$ cat src/rtl/mvm_pkg.sv
// Shared definitions for the matrix-vector multiplier, its layer sequencer
// and the host wrappers: sequencer states and control/status bit positions.
package mvm_pkg;

  typedef enum logic [2:0] {
    ST_IDLE    = 3'd0,
    ST_START   = 3'd1,
    ST_RELEASE = 3'd2,
    ST_COPY    = 3'd3,
    ST_DONE    = 3'd4
  } mvm_state_t;

  // Host-side control/status word layout.
  localparam int HOST_RUN_BIT   = 0;
  localparam int HOST_DONE_BIT  = 0;
  localparam int HOST_LAYER_LSB = 8;
  localparam int HOST_LAYER_W   = 8;

  // Multiplier-side control/status word layout.
  localparam int MVM_START_BIT  = 0;
  localparam int MVM_DONE_BIT   = 0;

  // Clamp negative IEEE-754 words (sign bit set) to +0.0.
  function automatic logic [31:0] relu32(input logic [31:0] w);
    return w[31] ? 32'h0000_0000 : w;
  endfunction

endpackage

$ cat src/rtl/mvm_copy_engine.sv
// Copies LENGTH words from the y BRAM to the x BRAM: one read per cycle,
// each word written one cycle later (after optional ReLU). A start pulse
// launches a run; busy covers the LENGTH+1 cycles and done flags the last.
module mvm_copy_engine
  import mvm_pkg::*;
#(
  parameter int LENGTH    = 128,
  parameter int ADDR_SIZE = 12,
  parameter int RELU      = 1
) (
  input  logic                 clk,
  input  logic                 reset,
  input  logic                 start,
  output logic                 busy,
  output logic                 done,
  output logic [ADDR_SIZE-1:0] addr_y,
  input  logic [31:0]          rddata_y,
  output logic [ADDR_SIZE-1:0] addr_x,
  output logic [31:0]          wrdata_x,
  output logic [3:0]           we_x
);

  // One extra bit so the index can reach LENGTH without wrapping.
  localparam int IW = $clog2(LENGTH) + 1;
  localparam logic [IW-1:0] LAST = IW'(LENGTH);

  logic [IW-1:0]        idx;
  logic [IW+1:0]        byte_addr;
  logic                 rd_active;
  logic                 wr_valid;
  logic [ADDR_SIZE-1:0] wr_addr;

  assign byte_addr = {idx, 2'b00};
  assign rd_active = busy && (idx != LAST);
  assign done      = busy && (idx == LAST);

  // Read side: byte address of the current index, truncated to the port width.
  assign addr_y = rd_active ? ADDR_SIZE'(byte_addr) : '0;

  // Index counter plus the one-cycle delayed write address/valid.
  always_ff @(posedge clk or posedge reset) begin
    // NOTE: state registers use non-blocking assignments so every flop
    // samples the pre-edge values, independent of statement order.
    if (reset) begin
      busy     <= 1'b0;
      idx      <= '0;
      wr_valid <= 1'b0;
      wr_addr  <= '0;
    end else begin
      wr_valid <= rd_active;
      wr_addr  <= addr_y;
      if (start) begin
        busy <= 1'b1;
        idx  <= '0;
      end else if (busy) begin
        if (idx == LAST) begin
          busy <= 1'b0;
          idx  <= '0;
        end else begin
          idx <= idx + 1'b1;
        end
      end
    end
  end

  // Write side: data arrives from the BRAM one cycle after its address.
  always_comb begin
    addr_x   = '0;
    wrdata_x = '0;
    we_x     = 4'h0;
    if (wr_valid) begin
      addr_x   = wr_addr;
      wrdata_x = (RELU != 0) ? relu32(rddata_y) : rddata_y;
      we_x     = 4'hf;
    end
  end

endmodule

$ cat src/rtl/mvm_layer_sequencer.sv
// Runs NUM_LAYERS chained matrix-vector products: starts the multiplier,
// waits for its done/release handshake, then copies y back into x before
// the next layer. Reports done and the current layer to the host.
module mvm_layer_sequencer
  import mvm_pkg::*;
#(
  parameter int NUM_LAYERS = 3,
  parameter int LENGTH     = 128,
  parameter int ADDR_SIZE  = 12,
  parameter int RELU       = 1
) (
  input  logic                 clk,
  input  logic                 reset,
  input  logic [31:0]          host_control,
  output logic [31:0]          host_status,
  output logic [31:0]          mvm_control,
  input  logic [31:0]          mvm_status,
  output logic                 copy_sel,
  output logic [ADDR_SIZE-1:0] bram_addr_y,
  input  logic [31:0]          bram_rddata_y,
  output logic [ADDR_SIZE-1:0] bram_addr_x,
  output logic [31:0]          bram_wrdata_x,
  output logic [3:0]           bram_we_x
);

  localparam logic [7:0] LAST_LAYER = 8'(NUM_LAYERS - 1);

  mvm_state_t state, state_next;
  logic [7:0] layer;
  logic       run_req;
  logic       mvm_done;
  logic       mvm_start;
  logic       done_flag;
  logic       layer_clr;
  logic       layer_inc;
  logic       copy_start;
  logic       copy_busy;
  logic       copy_done;
  logic       unused_bits;

  assign run_req     = host_control[HOST_RUN_BIT];
  assign mvm_done    = mvm_status[MVM_DONE_BIT];
  assign unused_bits = ^{host_control[31:1], mvm_status[31:1], copy_busy};

  // State register and layer counter.
  always_ff @(posedge clk or posedge reset) begin
    if (reset) begin
      state <= ST_IDLE;
      layer <= '0;
    end else begin
      state <= state_next;
      if (layer_clr)      layer <= '0;
      else if (layer_inc) layer <= layer + 8'd1;
    end
  end

  // Next-state and control decode.
  always_comb begin
    // NOTE: every signal gets a default before the case so no path leaves
    // one unassigned, which would otherwise infer a latch.
    state_next = state;
    mvm_start  = 1'b0;
    done_flag  = 1'b0;
    layer_clr  = 1'b0;
    layer_inc  = 1'b0;
    copy_start = 1'b0;
    case (state)
      ST_IDLE: begin
        if (run_req) begin
          state_next = ST_START;
          layer_clr  = 1'b1;
        end
      end
      ST_START: begin
        mvm_start = 1'b1;
        if (mvm_done) state_next = ST_RELEASE;
      end
      ST_RELEASE: begin
        if (!mvm_done) begin
          if (layer == LAST_LAYER) begin
            state_next = ST_DONE;
          end else begin
            state_next = ST_COPY;
            copy_start = 1'b1;
          end
        end
      end
      ST_COPY: begin
        if (copy_done) begin
          state_next = ST_START;
          layer_inc  = 1'b1;
        end
      end
      ST_DONE: begin
        done_flag = 1'b1;
        if (!run_req) state_next = ST_IDLE;
      end
      default: state_next = ST_IDLE;
    endcase
  end

  // Pack the host and multiplier control/status words.
  always_comb begin
    host_status = '0;
    mvm_control = '0;
    host_status[HOST_DONE_BIT] = done_flag;
    host_status[HOST_LAYER_LSB +: HOST_LAYER_W] = layer;
    mvm_control[MVM_START_BIT] = mvm_start;
  end

  assign copy_sel = (state == ST_COPY);

  mvm_copy_engine #(
    .LENGTH   (LENGTH),
    .ADDR_SIZE(ADDR_SIZE),
    .RELU     (RELU)
  ) u_copy (
    .clk     (clk),
    .reset   (reset),
    .start   (copy_start),
    .busy    (copy_busy),
    .done    (copy_done),
    .addr_y  (bram_addr_y),
    .rddata_y(bram_rddata_y),
    .addr_x  (bram_addr_x),
    .wrdata_x(bram_wrdata_x),
    .we_x    (bram_we_x)
  );

endmodule

$ cat config.mk
export PLATFORM = asap7
export DESIGN_NAME = mvm_layer_sequencer
export DESIGN_NICKNAME = d
export VERILOG_FILES = /design/src/rtl/mvm_pkg.sv /design/src/rtl/mvm_copy_engine.sv /design/src/rtl/mvm_layer_sequencer.sv
export SDC_FILE = /design/constraint.sdc
export NUM_CORES = 1
export LEC_CHECK = 0
export BUFFER_PORTS_ARGS = -buffer_cell BUFx2_ASAP7_75t_R
export CAP_MARGIN = 20
export CELL_PAD_IN_SITES_DETAIL_PLACEMENT = 1
export CELL_PAD_IN_SITES_GLOBAL_PLACEMENT = 2
export CORE_UTILIZATION = 20
export CORNER = TC
export DETAILED_ROUTE_END_ITERATION = 7
export HOLD_SLACK_MARGIN = 6.0
export PLACE_DENSITY = 0.88
export SYNTH_ARGS = -nofsm -noshare
export SYNTH_HDL_FRONTEND = slang
export SYNTH_SLANG_ARGS = --single-unit
export TNS_END_PERCENT = 10
$ cat constraint.sdc
# times in ps, capacitances in fF
create_clock -name clk -period 326 [get_ports clk]
set_clock_uncertainty 5 [all_clocks]
set_input_delay 65.2 -clock clk [delete_from_list [all_inputs] [get_ports clk]]
set_output_delay 65.2 -clock clk [all_outputs]
set_load 5 [all_outputs]
$ cat asap7_excerpts/config.mk
# From asap7/config.mk (excerpt)
# The design's config.mk overrides what is set with ?=.
export DONT_USE_CELLS          = *x1p*_ASAP7* *xp*_ASAP7*
export DONT_USE_CELLS          += SDF* ICG*
export IO_PLACER_H             ?= M4
export IO_PLACER_V             ?= M5
export MIN_ROUTING_LAYER       ?= M2
export MIN_CLK_ROUTING_LAYER   ?= M4
export MAX_ROUTING_LAYER       ?= M7
$ cat asap7_excerpts/tech.lef
# From asap7/lef/asap7_tech_1x_201209.lef (excerpt)
LAYER M2
  TYPE ROUTING ;
  DIRECTION HORIZONTAL ;
  WIDTH 0.018 ;
  PITCH 0.045 0.036 ;
END M2
LAYER M3
  TYPE ROUTING ;
  DIRECTION VERTICAL ;
  PITCH 0.036 ;
  WIDTH 0.018 ;
END M3
LAYER M4
  TYPE ROUTING ;
  DIRECTION HORIZONTAL ;
  PITCH 0.048 ;
  WIDTH 0.024 ;
END M4
LAYER M5
  TYPE ROUTING ;
  DIRECTION VERTICAL ;
  PITCH 0.048 ;
  WIDTH 0.024 ;
END M5
LAYER M6
  TYPE ROUTING ;
  DIRECTION HORIZONTAL ;
  PITCH 0.064 ;
  WIDTH 0.032 ;
END M6
LAYER M7
  TYPE ROUTING ;
  DIRECTION VERTICAL ;
  PITCH 0.064 ;
  WIDTH 0.032 ;
  TYPE ROUTING ;
  DIRECTION VERTICAL ;
END M7
# From asap7/lef/asap7sc7p5t_28_R_1x_220121a.lef (excerpt)
SITE asap7sc7p5t
  CLASS CORE ;
  SIZE 0.054 BY 0.270 ;
END asap7sc7p5t
$ cat asap7_excerpts/setRC.tcl
# From asap7/setRC.tcl (excerpt)
# Resistance in kohm and capacitance in fF, per um of wire. Final timing uses extracted values instead.
set_layer_rc -layer M2 -resistance 4.62311E-02 -capacitance 1.84542E-01
set_layer_rc -layer M3 -resistance 3.63251E-02 -capacitance 1.53955E-01
set_layer_rc -layer M4 -resistance 2.03083E-02 -capacitance 1.89434E-01
set_layer_rc -layer M5 -resistance 1.93005E-02 -capacitance 1.71593E-01
set_layer_rc -layer M6 -resistance 1.18619E-02 -capacitance 1.76146E-01
set_layer_rc -layer M7 -resistance 1.25311E-02 -capacitance 1.47030E-01
set_wire_rc -signal -resistance 3.23151E-02 -capacitance 1.73323E-01
set_wire_rc -clock -resistance 5.13971E-02 -capacitance 1.44549E-01
$ cat asap7_excerpts/cells.lib
/* Excerpt of the cell library that the flow read, with its values unchanged. It holds, for a
   selection of cell families, the type with the most instances after synthesis (run 1). Some cells
   of the worst setup path after synthesis (run 1) are included. Some of that path's arcs have their
   delay table, with only the index points near the path's slews and loads. All files have the units
   and conditions of the first. Everything else is left out. */
/* asap7/lib/NLDM/asap7sc7p5t_INVBUF_RVT_TT_nldm_220122.lib.gz */
library (asap7sc7p5t_INVBUF_RVT_TT_nldm_211120) {
  delay_model : table_lookup;
  capacitive_load_unit (1,ff);
  leakage_power_unit : "1pW";
  time_unit : "1ps";
  voltage_unit : "1V";
  nom_temperature : 25;
  nom_voltage : 0.7;
  operating_conditions (PVT_0P7V_25C) {
    process : 1;
    temperature : 25;
    voltage : 0.7;
  }
  lu_table_template (delay_template_7x7_x1) {
    variable_1 : input_net_transition;
    variable_2 : total_output_net_capacitance;
  }
  cell (BUFx2_ASAP7_75t_R) {
    area : 0.0729;
    leakage_power () {
      value : 136.426;
    }
    pin (Y) {
      direction : output;
      function : "A";
    }
    pin (A) {
      direction : input;
      capacitance : 0.534279;
    }
  }
  cell (BUFx6f_ASAP7_75t_R) {
    area : 0.1458;
    pin (Y) {
      direction : output;
      function : "A";
      timing () {
        related_pin : "A";
        timing_sense : positive_unate;
        timing_type : combinational;
        cell_fall (delay_template_7x7_x1) {
          index_1 ("5, 10, 20, 40");
          index_2 ("2.88, 5.76, 11.52, 23.04");
          values ( \
            "15.8558, 18.1043, 21.8641, 28.5753", \
            "17.6858, 19.9362, 23.7036, 30.4251", \
            "21.2604, 23.4789, 27.2467, 33.9522", \
            "27.2737, 29.6023, 33.501, 40.2615" \
          );
        }
      }
    }
    pin (A) {
      direction : input;
      capacitance : 1.20287;
    }
  }
}
/* asap7/lib/NLDM/asap7sc7p5t_SEQ_RVT_TT_nldm_220123.lib */
library (asap7sc7p5t_SEQ_RVT_TT_nldm_220123) {
  lu_table_template (delay_template_7x7) {
    variable_1 : input_net_transition;
    variable_2 : total_output_net_capacitance;
  }
  cell (DFFASRHQNx1_ASAP7_75t_R) {
    area : 0.37908;
    leakage_power () {
      value : 288.555;
    }
    pin (QN) {
      direction : output;
      function : "IQN";
      timing () {
        related_pin : "CLK";
        timing_sense : non_unate;
        timing_type : rising_edge;
        cell_rise (delay_template_7x7) {
          index_1 ("5, 10");
          index_2 ("2.88, 5.76, 11.52");
          values ( \
            "65.0016, 79.1087, 103.387", \
            "66.7304, 80.8384, 105.117" \
          );
        }
      }
    }
    pin (CLK) {
      direction : input;
      capacitance : 0.462899;
    }
    pin (D) {
      direction : input;
      capacitance : 0.561679;
    }
    pin (RESETN) {
      direction : input;
      capacitance : 0.73979;
    }
    pin (SETN) {
      direction : input;
      capacitance : 1.07945;
    }
    ff (IQN,IQNN) {
      clear : "!SETN";
      clocked_on : "CLK";
      next_state : "!D";
      preset : "!RESETN";
    }
  }
}
/* asap7/lib/NLDM/asap7sc7p5t_SIMPLE_RVT_TT_nldm_211120.lib.gz */
library (asap7sc7p5t_SIMPLE_RVT_TT_nldm_211120) {
  lu_table_template (delay_template_7x7_x1) {
    variable_1 : input_net_transition;
    variable_2 : total_output_net_capacitance;
  }
  cell (AND2x2_ASAP7_75t_R) {
    area : 0.08748;
    leakage_power () {
      value : 149.786;
    }
    pin (Y) {
      direction : output;
      function : "(A * B)";
    }
    pin (A) {
      direction : input;
      capacitance : 0.483326;
    }
    pin (B) {
      direction : input;
      capacitance : 0.526322;
    }
  }
  cell (NAND2x1_ASAP7_75t_R) {
    area : 0.08748;
    pin (Y) {
      direction : output;
      function : "(!A) + (!B)";
      timing () {
        related_pin : "A";
        timing_sense : negative_unate;
        timing_type : combinational;
        cell_fall (delay_template_7x7_x1) {
          index_1 ("40, 80");
          index_2 ("0.72, 1.44");
          values ( \
            "13.2224, 16.3091", \
            "16.2852, 20.5129" \
          );
        }
      }
    }
    pin (A) {
      direction : input;
      capacitance : 0.990183;
    }
    pin (B) {
      direction : input;
      capacitance : 0.990331;
    }
  }
  cell (OR5x1_ASAP7_75t_R) {
    area : 0.11664;
    pin (Y) {
      direction : output;
      function : "(A) + (B) + (C) + (D) + (E)";
      timing () {
        related_pin : "D";
        timing_sense : positive_unate;
        timing_type : combinational;
        cell_fall (delay_template_7x7_x1) {
          index_1 ("10, 20");
          index_2 ("0.72, 1.44");
          values ( \
            "45.8259, 50.3696", \
            "47.8468, 52.3726" \
          );
        }
      }
    }
    pin (A) {
      direction : input;
      capacitance : 0.516661;
    }
    pin (B) {
      direction : input;
      capacitance : 0.469667;
    }
    pin (C) {
      direction : input;
      capacitance : 0.468006;
    }
    pin (D) {
      direction : input;
      capacitance : 0.468636;
    }
    pin (E) {
      direction : input;
      capacitance : 0.505944;
    }
  }
}
# After elaboration in Yosys (flattened, before gate mapping)
# Cells that the tools add are included.
classes:
  n_mux: 29
  reduce_logical: 6
  n_eq_ne: 12
  n_addsub: 2
ops:
  columns: ["op", "n"]
  rows:
  - ["8-bit 2-to-1 mux", 5]
  - ["32-bit 2-to-1 mux", 1]
  - ["31-bit 2-to-1 mux", 1]
  - ["3-bit 2-to-1 mux", 6]
  - ["8-bit by 1-bit adder with 8-bit output (second input constant)", 2]
  - ["3-bit case mux with 5 select lines", 1]
  - ["1-bit 2-to-1 mux", 12]
  - ["12-bit 2-to-1 mux", 1]
  - ["10-bit 2-to-1 mux", 1]
  - ["8-bit by 2-bit == test with 1-bit output (second input constant)", 1]
  - ["8-bit == test (second input constant)", 1]
  - ["2-bit != test (second input constant)", 4]
  - ["8-bit != test (second input constant)", 1]
  - ["3-bit by 2-bit == test with 1-bit output (second input constant)", 2]
  - ["5-bit AND reduction", 1]
  - ["4-bit 2-to-1 mux", 1]
  - ["2-bit nonzero test", 2]
  - ["3-bit by 1-bit == test with 1-bit output (second input constant)", 1]
  - ["3-bit == test (second input constant)", 1]
  - ["3-bit logical NOT", 1]
  - ["1-bit logical AND", 2]
  - ["2-bit by 1-bit != test with 1-bit output (second input constant)", 1]
totals:
  out_inout_bits: 125
  register_bits: 33
  in_bits: 98
  elab_cells: 55

# Depth between registers and ports, before layout
# Gate-level depths: netlist (run 1).
depth:
  word_depth: 6
  mapped_depth: 8
  mapped_depth_nobuf: 5

# By module
# From an unflattened synthesis (run 1), not the netlist that was laid out.
unflattened:
  cells_unflattened: 265
  hier_area_um2: 31.405
modules_own_cells:
  columns: ["mod", "n_inst", "seq_area_each_um2", "area_per_inst_um2", "cells_per_inst"]
  rows:
  - ["mvm_copy_engine", 1, 6.823, 16.228, 122]
  - ["mvm_layer_sequencer", 1, 4.170, 15.178, 143]

# Worst setup path after synthesis (run 1)
# Ideal clock, no wire load.
synth_path:
  path_kind: "reg2reg"
  from: "reg u_copy.idx[2]"
  to: "reg layer[7]"
  slack_ps: 28.0
  stages_incl_launch_ff: 8
  setup_ps: 8.3
  t_required_ps: 312.7
  n_path_buf: 2
  period_less_slack_ps: 298.0
  t_arrival_ps: 284.7
  cell_sequence: "DFFASRHQNx1 NAND2x1 OR5x1 BUFx6f OR5x1 BUFx6f OA211x2 OR2x2"
synth_between:
  elab_chain_cells: 5
synth_lines:
  columns: ["item", "line", "rtl"]
  rows:
  - ["start: declaration", "mvm_copy_engine.sv:27", "logic [IW-1:0] idx;"]
  - ["start signal: assignment", "mvm_copy_engine.sv:60", "idx <= idx + 1'b1;"]
  - ["8-bit == test", "mvm_copy_engine.sv:35", "assign done = busy && (idx == LAST);"]
  - ["1-bit logical AND", "mvm_copy_engine.sv:35", null]
  - ["1-bit 2-to-1 mux", "mvm_layer_sequencer.sv:89", "if (copy_done) begin"]
  - ["1-bit 2-to-1 mux", "mvm_layer_sequencer.sv:67", "case (state)"]
  - ["2-bit nonzero test (no line)", null, null]
  - ["end signal: assignment", "mvm_layer_sequencer.sv:53", "else if (layer_inc) layer <= layer + 8'd1;"]
  - ["end: declaration", "mvm_layer_sequencer.sv:29", "logic [7:0] layer;"]
# Every way passes these cells.
# A chain may end at the register's enable or synchronous reset.

# Worst setup path in the final report (run 1)
layout_path:
  from: "reg u_copy.idx[1]"
  to: "out bram_addr_y[9]"
layout_between:
  elab_chain_cells: 3
layout_lines:
  columns: ["item", "line", "rtl"]
  rows:
  - ["8-bit != test", "mvm_copy_engine.sv:34", "assign rd_active = busy && (idx != LAST);"]
  - ["1-bit logical AND", "mvm_copy_engine.sv:34", null]
  - ["10-bit 2-to-1 mux", "mvm_copy_engine.sv:38", "assign addr_y = rd_active ? ADDR_SIZE'(byte_addr) : '0;"]
  - ["end: declaration", "mvm_layer_sequencer.sv:19", "output logic [ADDR_SIZE-1:0] bram_addr_y,"]
# Every way passes these cells.

# Use of the excerpt's cells after synthesis (run 1)
synth_cell_usage:
  columns: ["cell_type", "n", "area_um2"]
  rows:
  - ["BUFx2", 77, 5.613]
  - ["AND2x2", 35, 3.062]
  - ["DFFASRHQNx1", 29, 10.993]
  - ["NAND2x1", 12, 1.050]
  - ["BUFx6f", 4, 0.583]
  - ["OR5x1", 3, 0.350]
  - ["types not in the excerpt (23)", 100, 8.690]
  - ["all cells", 260, 30.341]

# Worst setup path after synthesis (run 1), arc by arc
# Ideal clock, no wire load.
synth_launch:
  path_kind: "reg2reg"
  launch_clk_at_ps: 0.0
synth_arcs:
  columns: ["cell_type", "arc", "edge_in_out", "input_transition_ps", "fanout", "load_cap_fF", "arc_delay_ps", "t_out_ps"]
  rows:
  - ["DFFASRHQNx1", "CLK->QN", "rise->rise", 0.0, 6, 4.49, 71.1, 71.1]
  - ["NAND2x1", "A->Y", "rise->fall", 52.7, 1, 0.47, 13.0, 84.1]
  - ["OR5x1", "D->Y", "fall->fall", 14.5, 1, 1.20, 49.8, 133.9]
  - ["BUFx6f", "A->Y", "fall->fall", 19.9, 8, 5.56, 23.3, 157.2]
  - ["OR5x1", "D->Y", "fall->fall", 11.2, 1, 1.20, 49.1, 206.3]
  - ["BUFx6f", "A->Y", "fall->fall", 20.1, 8, 6.88, 24.3, 230.6]
  - ["OA211x2", "A1->Y", "fall->fall", 12.6, 1, 0.51, 31.0, 261.5]
  - ["OR2x2", "A->Y", "fall->fall", 12.4, 1, 0.56, 23.2, 284.7]
synth_capture:
  t_arrival_ps: 284.7
  t_required_ps: 312.7
  slack_ps: 28.0

==> summary.md, run 1 <==
| Metric | Value |
|---|---|
| WL per Instance | `1.636 um` |
| Synth cell types | `29` |
| Final instance area | `40.30 um2` |
| TritonCTS clock tree | `built` |
| Cts-stage hold buffer count | `0` |
| Highest metal used | `M5` |
| DRT M2 WL | `350 um` |
| Min Clock Period, post-route | `321.4 ps` |
| Most frequent cells in the layout | `97 x BUFx2, 63 x TIELOx1, 35 x AND2x2` |
| Die Width | `14.32 um` |
| Die area | `204.9 um2` |
| Post-Syn Instances | `260` |
| Synth async-reset ratio | `100.0%` |
| Gpl congestion | `0.5504` |
| CP max stage cell | `DFFASRHQNx1` |
| Worst Path Class, Setup | `reg -> out` |
| Warnings, synthesis | `1` |
| CP Max Fanout | `2` |
| Routed Antenna Nets | `0` |
| Die Y | `14.32 um` |
| DR vias/cell | `4.986` |
| Worst-path clk slew | `18 ps` |
| Detailed router's first-iteration violation count | `46` |
| Crit path DAT | `251 ps` |
| Total chip power | `0.0002060 W` |
| DRC viols | `0` |
| # diodes | `0` |
| Vias after detailed routing | `2408` |
| Initial Util | `20.37%` |
| CP Capture Type | `output pin` |
| Most common cell after layout, fill and taps aside | `BUFx2` |
| Max Cap Viol | `0` |
| First-pass GRT wire length | `1236 um` |
| Worst-Margin Slew | `89.94 ps` |
| RSZ-0062 raised after global routing | `true` |
| Inst Count DP | `472` |
| Drt total wl | `790 um` |
| Clock sink total | `29` |
| Crit-path cells | `NAND2x2, OR5x1, NAND2x1, NOR2x1, BUFx3` |
| Non-filler cells, final | `483` |
| #FFs+latches synth | `29` |
| M3 WL | `321 um` |
| Clock buffer count from CTS | `5` |
| Mean Syn Cell Area | `0.1167 um2` |
| Hold Violations, Final | `0` |
| Final setup fails | `0` |
| Post-layout net count | `491` |
| Ports | `223` |
| Lkg Pwr | `34.40 nW` |
| Clock Tree Root | `BUFx4` |
| Pwr per Cell Area | `5112 nW/um2` |
| Clock Path Buffers | `2` |
| GRT Total Usage | `4.632%` |
| Core area | `148.9 um2` |
| Slew Viols, Final | `0` |
| Worst Path Required | `256 ps` |
| Prevailing post-synth register cell | `DFFASRHQNx1` |
| FMAX | `3111 MHz` |
| DP HPWL | `683.4 um` |
| Post-synthesis sequential area ratio | `36.23%` |
| Worst vdd ir | `1.456 mV` |
| Final worst path period share | `98.60%` |
| Critical path launch point type | `register` |
| DRT Pass-1 Iters | `2` |
| Vias in the first global route | `2426` |
| Critical path's largest stage delay | `69 ps` |
| Layout cell share with drive strength beyond 1 | `44.02%` |
| Total gr overflow | `0` |
| Rows | `45` |
| Largest net degree at the start of global routing | `32` |
| Worst-Skew Late Latency | `53 ps` |
| Status | `finished clean` |
| Area Overhead vs Synth | `32.82%` |
| WL M4 | `89 um` |
| Slew HR | `71.89%` |
| CTS HTree Levels | `2` |
| Placed cell area | `39.18 um2` |
| Port Buffers | `97` |
| Min-delay worst type | `in -> async` |
| Mapped Area | `30.34 um2` |
[metrics by stage]
stage / setup slack, ps / setup TNS, ps / utilization [%] / hold slack [ps]
finish: 4.553 / 0 / 27.06 / 39.57
global route: -6.739 / -6.739 / 27.06 / 45.71
CTS: -0.5813 / -0.5813 / 26.94 / 43.40
detailed placement: 28.94 / 0 / 26.30 / 71.53
global placement: 31.86 / 0 / 26.30 / 70.24
floorplan: 27.97 / 0 / - / 68.95
[Yosys cell counts (all sizes together) (2+ instances only)]
| master | n | area [um2] |
|---|---|---|
| AND4 | 3 | 0.3062 |
| INV | 21 | 0.9185 |
| AND3 | 16 | 1.414 |
| AND5 | 2 | 0.2333 |
| AND2 | 35 | 3.062 |
| OR2 | 6 | 0.5540 |
| OR3 | 6 | 0.5249 |
| DFFASRHQN | 29 | 10.99 |
| AO21 | 4 | 0.3499 |
| OA211 | 3 | 0.3499 |
| OR5 | 4 | 0.4811 |
| XNOR2 | 2 | 0.3353 |
| NOR2 | 18 | 1.575 |
| NAND2 | 13 | 1.196 |
| OR4 | 6 | 0.6269 |
| OAI21 | 6 | 0.6998 |
| BUF | 81 | 6.196 |
[per-layer routing]
metal  GRT usage [%]  vias up
M4             2.562       51
M7                 0        -
M3             8.084      200
M1                 -      923
M6                 0        0
M5             1.056        0
M2             11.07     1234
[power breakdown]
part	switching (W)	leakage (nW)	total, W	internal, W
combinational	0.0000465	28.7	0.0000627	0.0000163
clock	0.0000338	0.904	0.0000746	0.0000408
sequential	0	4.78	0.0000686	0.0000686
[cell families (layout without fill, tap and decap cells)]
family                    count (synthesis)  in the layout  synth area share [%]
buffers and inverters                   102            145                 23.45
DFF                                      29             29                 36.23
AOI/OAI and AO/OA                        14             14                 4.998
and+or+nand+nor                         111            111                 33.93
xor gates and xnor gates                  2              2                 1.105
other                                     2             92                0.2883
[worst max-delay path: cells and delay by family, from the launching register on]
kind	cells	cell delay (ps)
buf+inv	1	26
flops	1	69
simple gates	4	102
[path summary, 6_finish.rpt]
path	from	endpoint	slack, ps	cells past startpoint
hold reg to reg	u_copy.idx[3]	u_copy.wr_addr[5]	72	2
setup / recovery	u_copy.idx[1]	bram_addr_y[9]	5	5
min in group clk	mvm_status[0]	state[0]	64	4
hold / removal	reset	u_copy.idx[1]	40	3
setup reg to reg	u_copy.idx[1]	layer[7]	16	6
max in group asynchronous	reset	state[1]	251	3
[sequential cells by signal, indices dropped and copies added, names as in the netlist]
| name | cells |
|---|---|
| u_copy.wr_valid | 1 |
| state | 3 |
| u_copy.busy | 1 |
| u_copy.idx | 8 |
| u_copy.wr_addr | 8 |
| layer | 8 |
[area by class of cell]
cell class,count,area [um2]
clock buffer,7,0.7582
fill,866,108.6
inverter,21,0.9185
multi-input combinational,127,12.15
sequential,29,10.99
tap,90,2.624
tie,92,4.024
timing repair buffer,117,8.835
[timing repair]
item	in CTS	in global routing
setup endpoints to repair	1	1
resized for setup	1	0
pin swaps	2	1
setup buffers	2	2
Power figures use the tool's default switching activity.
==> inputs of run 2 (changes only) <==
==> constraint.sdc (replaced) <==
# times in ps, capacitances in fF
create_clock -name clk -period 326 [get_ports clk]
set_clock_uncertainty 5 [all_clocks]
set_input_delay 0 -clock clk [delete_from_list [all_inputs] [get_ports clk]]
set_output_delay 0 -clock clk [all_outputs]
set_load 5 [all_outputs]
==> summary.md, run 2 (synthesis results as in run 1) <==
| Metric | Value |
|---|---|
| Gpl congestion | `0.5448 (was 0.5504)` |
| Worst Path Class, Setup | `reg -> out (unchanged)` |
| Largest registers | `layer x8, u_copy.idx x8, u_copy.wr_addr x8 (unchanged)` |
| Critical path launch point type | `register (unchanged)` |
| Routed Antenna Nets | `0 (unchanged)` |
| RSZ-0062 raised after global routing | `false (was true)` |
| Worst hold slack | `4.150 ps (was 39.57 ps)` |
| Post-layout net count | `488 (was 491)` |
| CP Max Fanout | `5 (was 2)` |
| Worst Path Required | `321 ps (was 256 ps)` |
| Status | `finished clean (unchanged)` |
| Total gr overflow | `0 (unchanged)` |
| WL per Instance | `1.611 um (was 1.636 um)` |
| Hold Violations, Final | `0 (unchanged)` |
| Die area | `204.9 um2 (unchanged)` |
| Placed cell area | `39.09 um2 (was 39.18 um2)` |
| Detailed router's first-iteration violation count | `82 (was 46)` |
| Lkg Pwr | `34.02 nW (was 34.40 nW)` |
| Drt total wl | `775 um (was 790 um)` |
| Port Buffers | `97 (unchanged)` |
| Worst reg2reg path endpoint | `layer[7] (unchanged)` |
| Non-filler cells, final | `481 (was 483)` |
| Area Overhead vs Synth | `32.58% (was 32.82%)` |
| WL M4 | `95 um (was 89 um)` |
| R2r setup slk | `17 ps (was 16 ps)` |
| Die Width | `14.32 um (unchanged)` |
| CTS HTree Levels | `2 (unchanged)` |
| First-pass GRT wire length | `1203 um (was 1236 um)` |
| Slew Viols, Final | `0 (unchanged)` |
| R2R Path Start | `u_copy.idx[0] (was u_copy.idx[1])` |
| # fillers | `881 (was 866)` |
| FMAX | `3218 MHz (was 3111 MHz)` |
| Vias after detailed routing | `2387 (was 2408)` |
| Core area | `148.9 um2 (unchanged)` |
| DP HPWL | `674.2 um (was 683.4 um)` |
| Worst vdd ir | `1.016 mV (was 1.456 mV)` |
| Inst Count DP | `471 (was 472)` |
| Slew HR | `21.86% (was 71.89%)` |
| Layout cell share with drive strength beyond 1 | `43.73% (was 44.02%)` |
| Worst-path clk slew | `19 ps (was 18 ps)` |
| Post-CTS Resized | `0 (was 1)` |
| Most common cell after layout, fill and taps aside | `BUFx2 (unchanged)` |
| Ports | `223 (unchanged)` |
| Clock buffer count from CTS | `5 (unchanged)` |
| # diodes | `0 (unchanged)` |
| Min Clock Period, post-route | `310.7 ps (was 321.4 ps)` |
| DR vias/cell | `4.963 (was 4.986)` |
| Setup TNS | `0 ps (unchanged)` |
| TritonCTS clock tree | `built (unchanged)` |
| Min-delay worst type | `in -> async (unchanged)` |
| Clock Path Buffers | `2 (unchanged)` |
| Clock Tree Root | `BUFx4 (unchanged)` |
| Clock sink total | `29 (unchanged)` |
| DRT M2 WL | `338 um (was 350 um)` |
| Final worst path period share | `95.31% (was 98.60%)` |
| Fin util | `27.01% (was 27.06%)` |
| Rows | `45 (unchanged)` |
| Worst-Margin Slew | `250.1 ps (was 89.94 ps)` |
| CP Capture Type | `output pin (unchanged)` |
| R2R depth | `5 (was 6)` |
| Max Cap Viol | `0 (unchanged)` |
| GRT Total Usage | `4.517% (was 4.632%)` |
| Final instance area | `40.23 um2 (was 40.30 um2)` |
| Die Y | `14.32 um (unchanged)` |
| Most frequent cells in the layout | `100 x BUFx2, 63 x TIELOx1, 35 x AND2x2 (was 97 x BUFx2, 63 x TIELOx1, 35 x AND2x2)` |
| DRC viols | `0 (unchanged)` |
| Vias in the first global route | `2387 (was 2426)` |
| Final setup fails | `0 (unchanged)` |
| Largest net degree at the start of global routing | `32 (unchanged)` |
| DRT Pass-1 Iters | `2 (unchanged)` |
| M3 WL | `313 um (was 321 um)` |
| Initial Util | `20.37% (unchanged)` |
| Crit path DAT | `306 ps (was 251 ps)` |
| Pwr per Cell Area | `5549 nW/um2 (was 5112 nW/um2)` |
| Worst-Skew Late Latency | `53 ps (about the same)` |
run 2: cell types whose count changed in the layout (fill, tap and decap cells not counted), sizes merged:
| cell | previous run | this run |
|---|---|---|
| BUF | 124 | 122 |
run 2: worst max-delay path, stage by stage, from the launching register on:
cell and delay [ps]:
DFFASRHQNx1 69, NAND2x2 11, OR5x1 65, BUFx3 33
NAND2x1 23, NOR2x1 18, BUFx2 30
run 2: repair_timing:
item                      in CTS  in global routing
setup buffers                  0                  0
hold endpoints to repair       3                  0
hold buffers                   2                  0
run 2: power breakdown:
| group | internal (W) | switching (W) | total (W) |
|---|---|---|---|
| clock | 0.0000562 | 0.0000357 | 0.0000918 |
| sequential | 0.0000686 | 0 | 0.0000686 |
| combinational | 0.0000162 | 0.0000465 | 0.0000627 |
run 2: layout make-up:
class                           count  area (um2)  share of cell area (%)
Multi-Input combinational cell    127       12.15                   30.19
Sequential cell                    29       10.99                   27.33
Timing Repair Buffer              114       8.529                   21.20
Tie cell                           92       4.024                   10.00
Tap cell                           90       2.624                   6.524
Clock buffer                        8      0.9914                   2.465
Inverter                           21      0.9185                   2.283
run 2: worst max-delay path by stage:
stage	start	endpoint	slack, ps	depth (start not counted)
2_1_floorplan	u_copy.idx[2]	layer[7]	28	7
3_3_place_gp	u_copy.idx[0]	layer[7]	24	5
3_5_place_dp	u_copy.idx[0]	layer[7]	23	5
4_1_cts	u_copy.idx[0]	bram_addr_y[9]	17	6
5_1_grt	u_copy.idx[0]	bram_addr_y[9]	6	6
6_report	u_copy.idx[0]	bram_addr_y[9]	15	6
run 2: metrics by stage:
step	total power, W	worst slack, ps
after floorplan	0.0001307	27.97
after global placement	0.0001321	24.43
after detailed placement	0.0001325	22.84
after CTS	0.0002240	16.86
after global routing	0.0002301	6.491
final	0.0002232	15.29
run 2: layer usage:
metal,GRT usage (%),part of all wire (%),vias to the layer above
M7,0,0,-
M6,0,0,0
M5,0.9964,3.5,0
M4,2.677,12,50
M3,8.011,40,200
M2,10.50,44,1219
M1,-,-,918
==> inputs of run 3 (changes only) <==
Settings changed: CTS_BUF_LIST set to BUFx4_ASAP7_75t_R.
==> summary.md, run 3 (synthesis results as in run 1) <==
| Metric | Value |
|---|---|
| Clock Path Buffers | `2 (unchanged)` |
| RSZ-0062 raised after global routing | `false (unchanged)` |
| Detailed router's first-iteration violation count | `72 (was 82)` |
| Pre-CTS setup slack | `22.84 ps (unchanged)` |
| CP Max Fanout | `5 (unchanged)` |
| CP Capture Type | `output pin (unchanged)` |
| Die Y | `14.32 um (unchanged)` |
| Routed Antenna Nets | `0 (unchanged)` |
| CP max stage cell | `DFFASRHQNx1 (unchanged)` |
| Most frequent cells in the layout | `100 x BUFx2, 63 x TIELOx1, 35 x AND2x2 (unchanged)` |
| Worst-Skew Late Latency | `54 ps (was 53 ps)` |
| Setup TNS | `0 ps (unchanged)` |
| Post-CTS setup buffer count | `0 (unchanged)` |
| Min-delay worst type | `in -> reg (was in -> async)` |
| DRC viols | `0 (unchanged)` |
| Cts-stage hold buffer count | `3 (was 2)` |
| Total gr overflow | `0 (unchanged)` |
| Slew HR | `21.82% (was 21.86%)` |
| Crit path DAT | `306 ps (about the same)` |
| Fin util | `26.88% (was 27.01%)` |
| Core area | `148.9 um2 (unchanged)` |
| Worst-Margin Slew | `250.2 ps (was 250.1 ps)` |
| R2R depth | `5 (unchanged)` |
| WL M4 | `96 um (was 95 um)` |
| Buffers & Inverters on Critical Path | `2 (unchanged)` |
| Crit-path cells | `NAND2x2, OR5x1, BUFx3, NAND2x1, NOR2x1, BUFx2 (unchanged)` |
| Clock buffer count from CTS | `5 (unchanged)` |
| Hold_sp | `mvm_status[0]` |
| Ports | `223 (unchanged)` |
| Gpl congestion | `0.5448 (unchanged)` |
| # diodes | `0 (unchanged)` |
| Vias after detailed routing | `2409 (was 2387)` |
| Worst vdd ir | `1.040 mV (was 1.016 mV)` |
| Drt total wl | `778 um (was 775 um)` |
| Hold Path Depth | `5` |
| DRT M2 WL | `337 um (was 338 um)` |
| Critical path launch point type | `register (unchanged)` |
| R2R Path Start | `u_copy.idx[0] (unchanged)` |
| TritonCTS clock tree | `built (unchanged)` |
| Status | `finished clean (unchanged)` |
| Hold Crit Endpoint | `state[0]` |
| Final worst setup slack | `15.00 ps (was 15.29 ps)` |
| Worst Path Class, Setup | `reg -> out (unchanged)` |
| Final setup fails | `0 (unchanged)` |
| Slew Viols, Final | `0 (unchanged)` |
| GRT Total Usage | `4.587% (was 4.517%)` |
| DP HPWL | `674.2 um (unchanged)` |
| CP top delay family | `simple AND/OR/NAND/NOR gates (unchanged)` |
| Lkg Pwr | `33.63 nW (was 34.02 nW)` |
| Die Width | `14.32 um (unchanged)` |
| Largest registers | `layer x8, u_copy.idx x8, u_copy.wr_addr x8 (unchanged)` |
| Critical path's largest stage delay | `69 ps (about the same)` |
| First-pass GRT wire length | `1208 um (was 1203 um)` |
| Worst-path clk slew | `19 ps (about the same)` |
| Pwr per Cell Area | `5054 nW/um2 (was 5549 nW/um2)` |
| WL per Instance | `1.614 um (was 1.611 um)` |
| Max Cap Viol | `0 (unchanged)` |
| Worst hold slack | `14.05 ps (was 4.150 ps)` |
| FMAX | `3215 MHz (was 3218 MHz)` |
| Clock sink total | `29 (unchanged)` |
| Layout cell share with drive strength beyond 1 | `43.88% (was 43.73%)` |
| Hold Violations, Final | `0 (unchanged)` |
| Post-layout net count | `489 (was 488)` |
| R2r setup slk | `17 ps (about the same)` |
| Largest net degree at the start of global routing | `32 (unchanged)` |
| Final worst path period share | `95.40% (was 95.31%)` |
| Initial Util | `20.37% (unchanged)` |
| CTS HTree Levels | `2 (unchanged)` |
| Die area | `204.9 um2 (unchanged)` |
| Most common cell after layout, fill and taps aside | `BUFx2 (unchanged)` |
| DR vias/cell | `4.998 (was 4.963)` |
| M3 WL | `310 um (was 313 um)` |
| Clock Tree Root | `BUFx4 (unchanged)` |
| Rows | `45 (unchanged)` |
| Post-CTS Resized | `0 (unchanged)` |
| Vias in the first global route | `2382 (was 2387)` |
| DRT Pass-1 Iters | `2 (unchanged)` |
| Worst reg2reg path endpoint | `layer[7] (unchanged)` |
| Worst Path Required | `321 ps (about the same)` |
| Port Buffers | `97 (unchanged)` |
| Area Overhead vs Synth | `31.96% (was 32.58%)` |
| Min Clock Period, post-route | `311.0 ps (was 310.7 ps)` |
## run 3: cell count changes in the layout (fill, tap and decap cells not counted), sizes merged
cell,before,now
BUF,122,121
INV,21,23
## run 3: area by class of cell
| type | count | area [um2] |
|---|---|---|
| Timing Repair Buffer | 115 | 8.602 |
| Inverter | 21 | 0.9185 |
| Sequential cell | 29 | 10.99 |
| Tap cell | 90 | 2.624 |
| Clock buffer | 6 | 0.6124 |
| Fill cell | 883 | 108.9 |
| Tie cell | 92 | 4.024 |
| Clock inverter | 2 | 0.1166 |
| Multi-Input combinational cell | 127 | 12.15 |
## run 3: worst reg2reg max path, delay by kind of cell (launching register included)
family | cells | stage delay (ps)
compound gates | 1 | 47
flops | 1 | 69
simple gates | 4 | 184
## run 3: worst max-delay path by stage
stage             startpoint              to  cells past startpoint
2_1_floorplan  u_copy.idx[2]        layer[7]                      7
6_report       u_copy.idx[0]  bram_addr_y[9]                      6
3_5_place_dp   u_copy.idx[0]        layer[7]                      5
4_1_cts        u_copy.idx[0]  bram_addr_y[9]                      6
5_1_grt        u_copy.idx[0]  bram_addr_y[9]                      6
3_3_place_gp   u_copy.idx[0]        layer[7]                      5
## run 3: stage by stage
stage,instance area (um2),std cells,total power (W)
after detailed placement,39.09,471,0.0001325
after CTS,40.04,482,0.0002032
after global routing,40.04,482,0.0002097
final,40.04,482,0.0002024
after floorplan,34.28,350,0.0001307
after global placement,39.09,471,0.0001321
## run 3: routing by layer
metal	vias up	track usage [%]	share of wire [%]
M1	920	-	-
M2	1231	10.47	43
M3	204	7.996	40
M4	54	2.753	12
M5	0	1.395	4.2
M6	0	0	0
M7	-	0	0
## run 3: report_power, final
part / total, W / switching (W) / internal [W]
clock: 0.0000708 / 0.0000363 / 0.0000345
sequential: 0.0000686 / 0 / 0.0000686
combinational: 0.0000629 / 0.0000465 / 0.0000164
total: 0.000202 / 0.0000828 / 0.000120
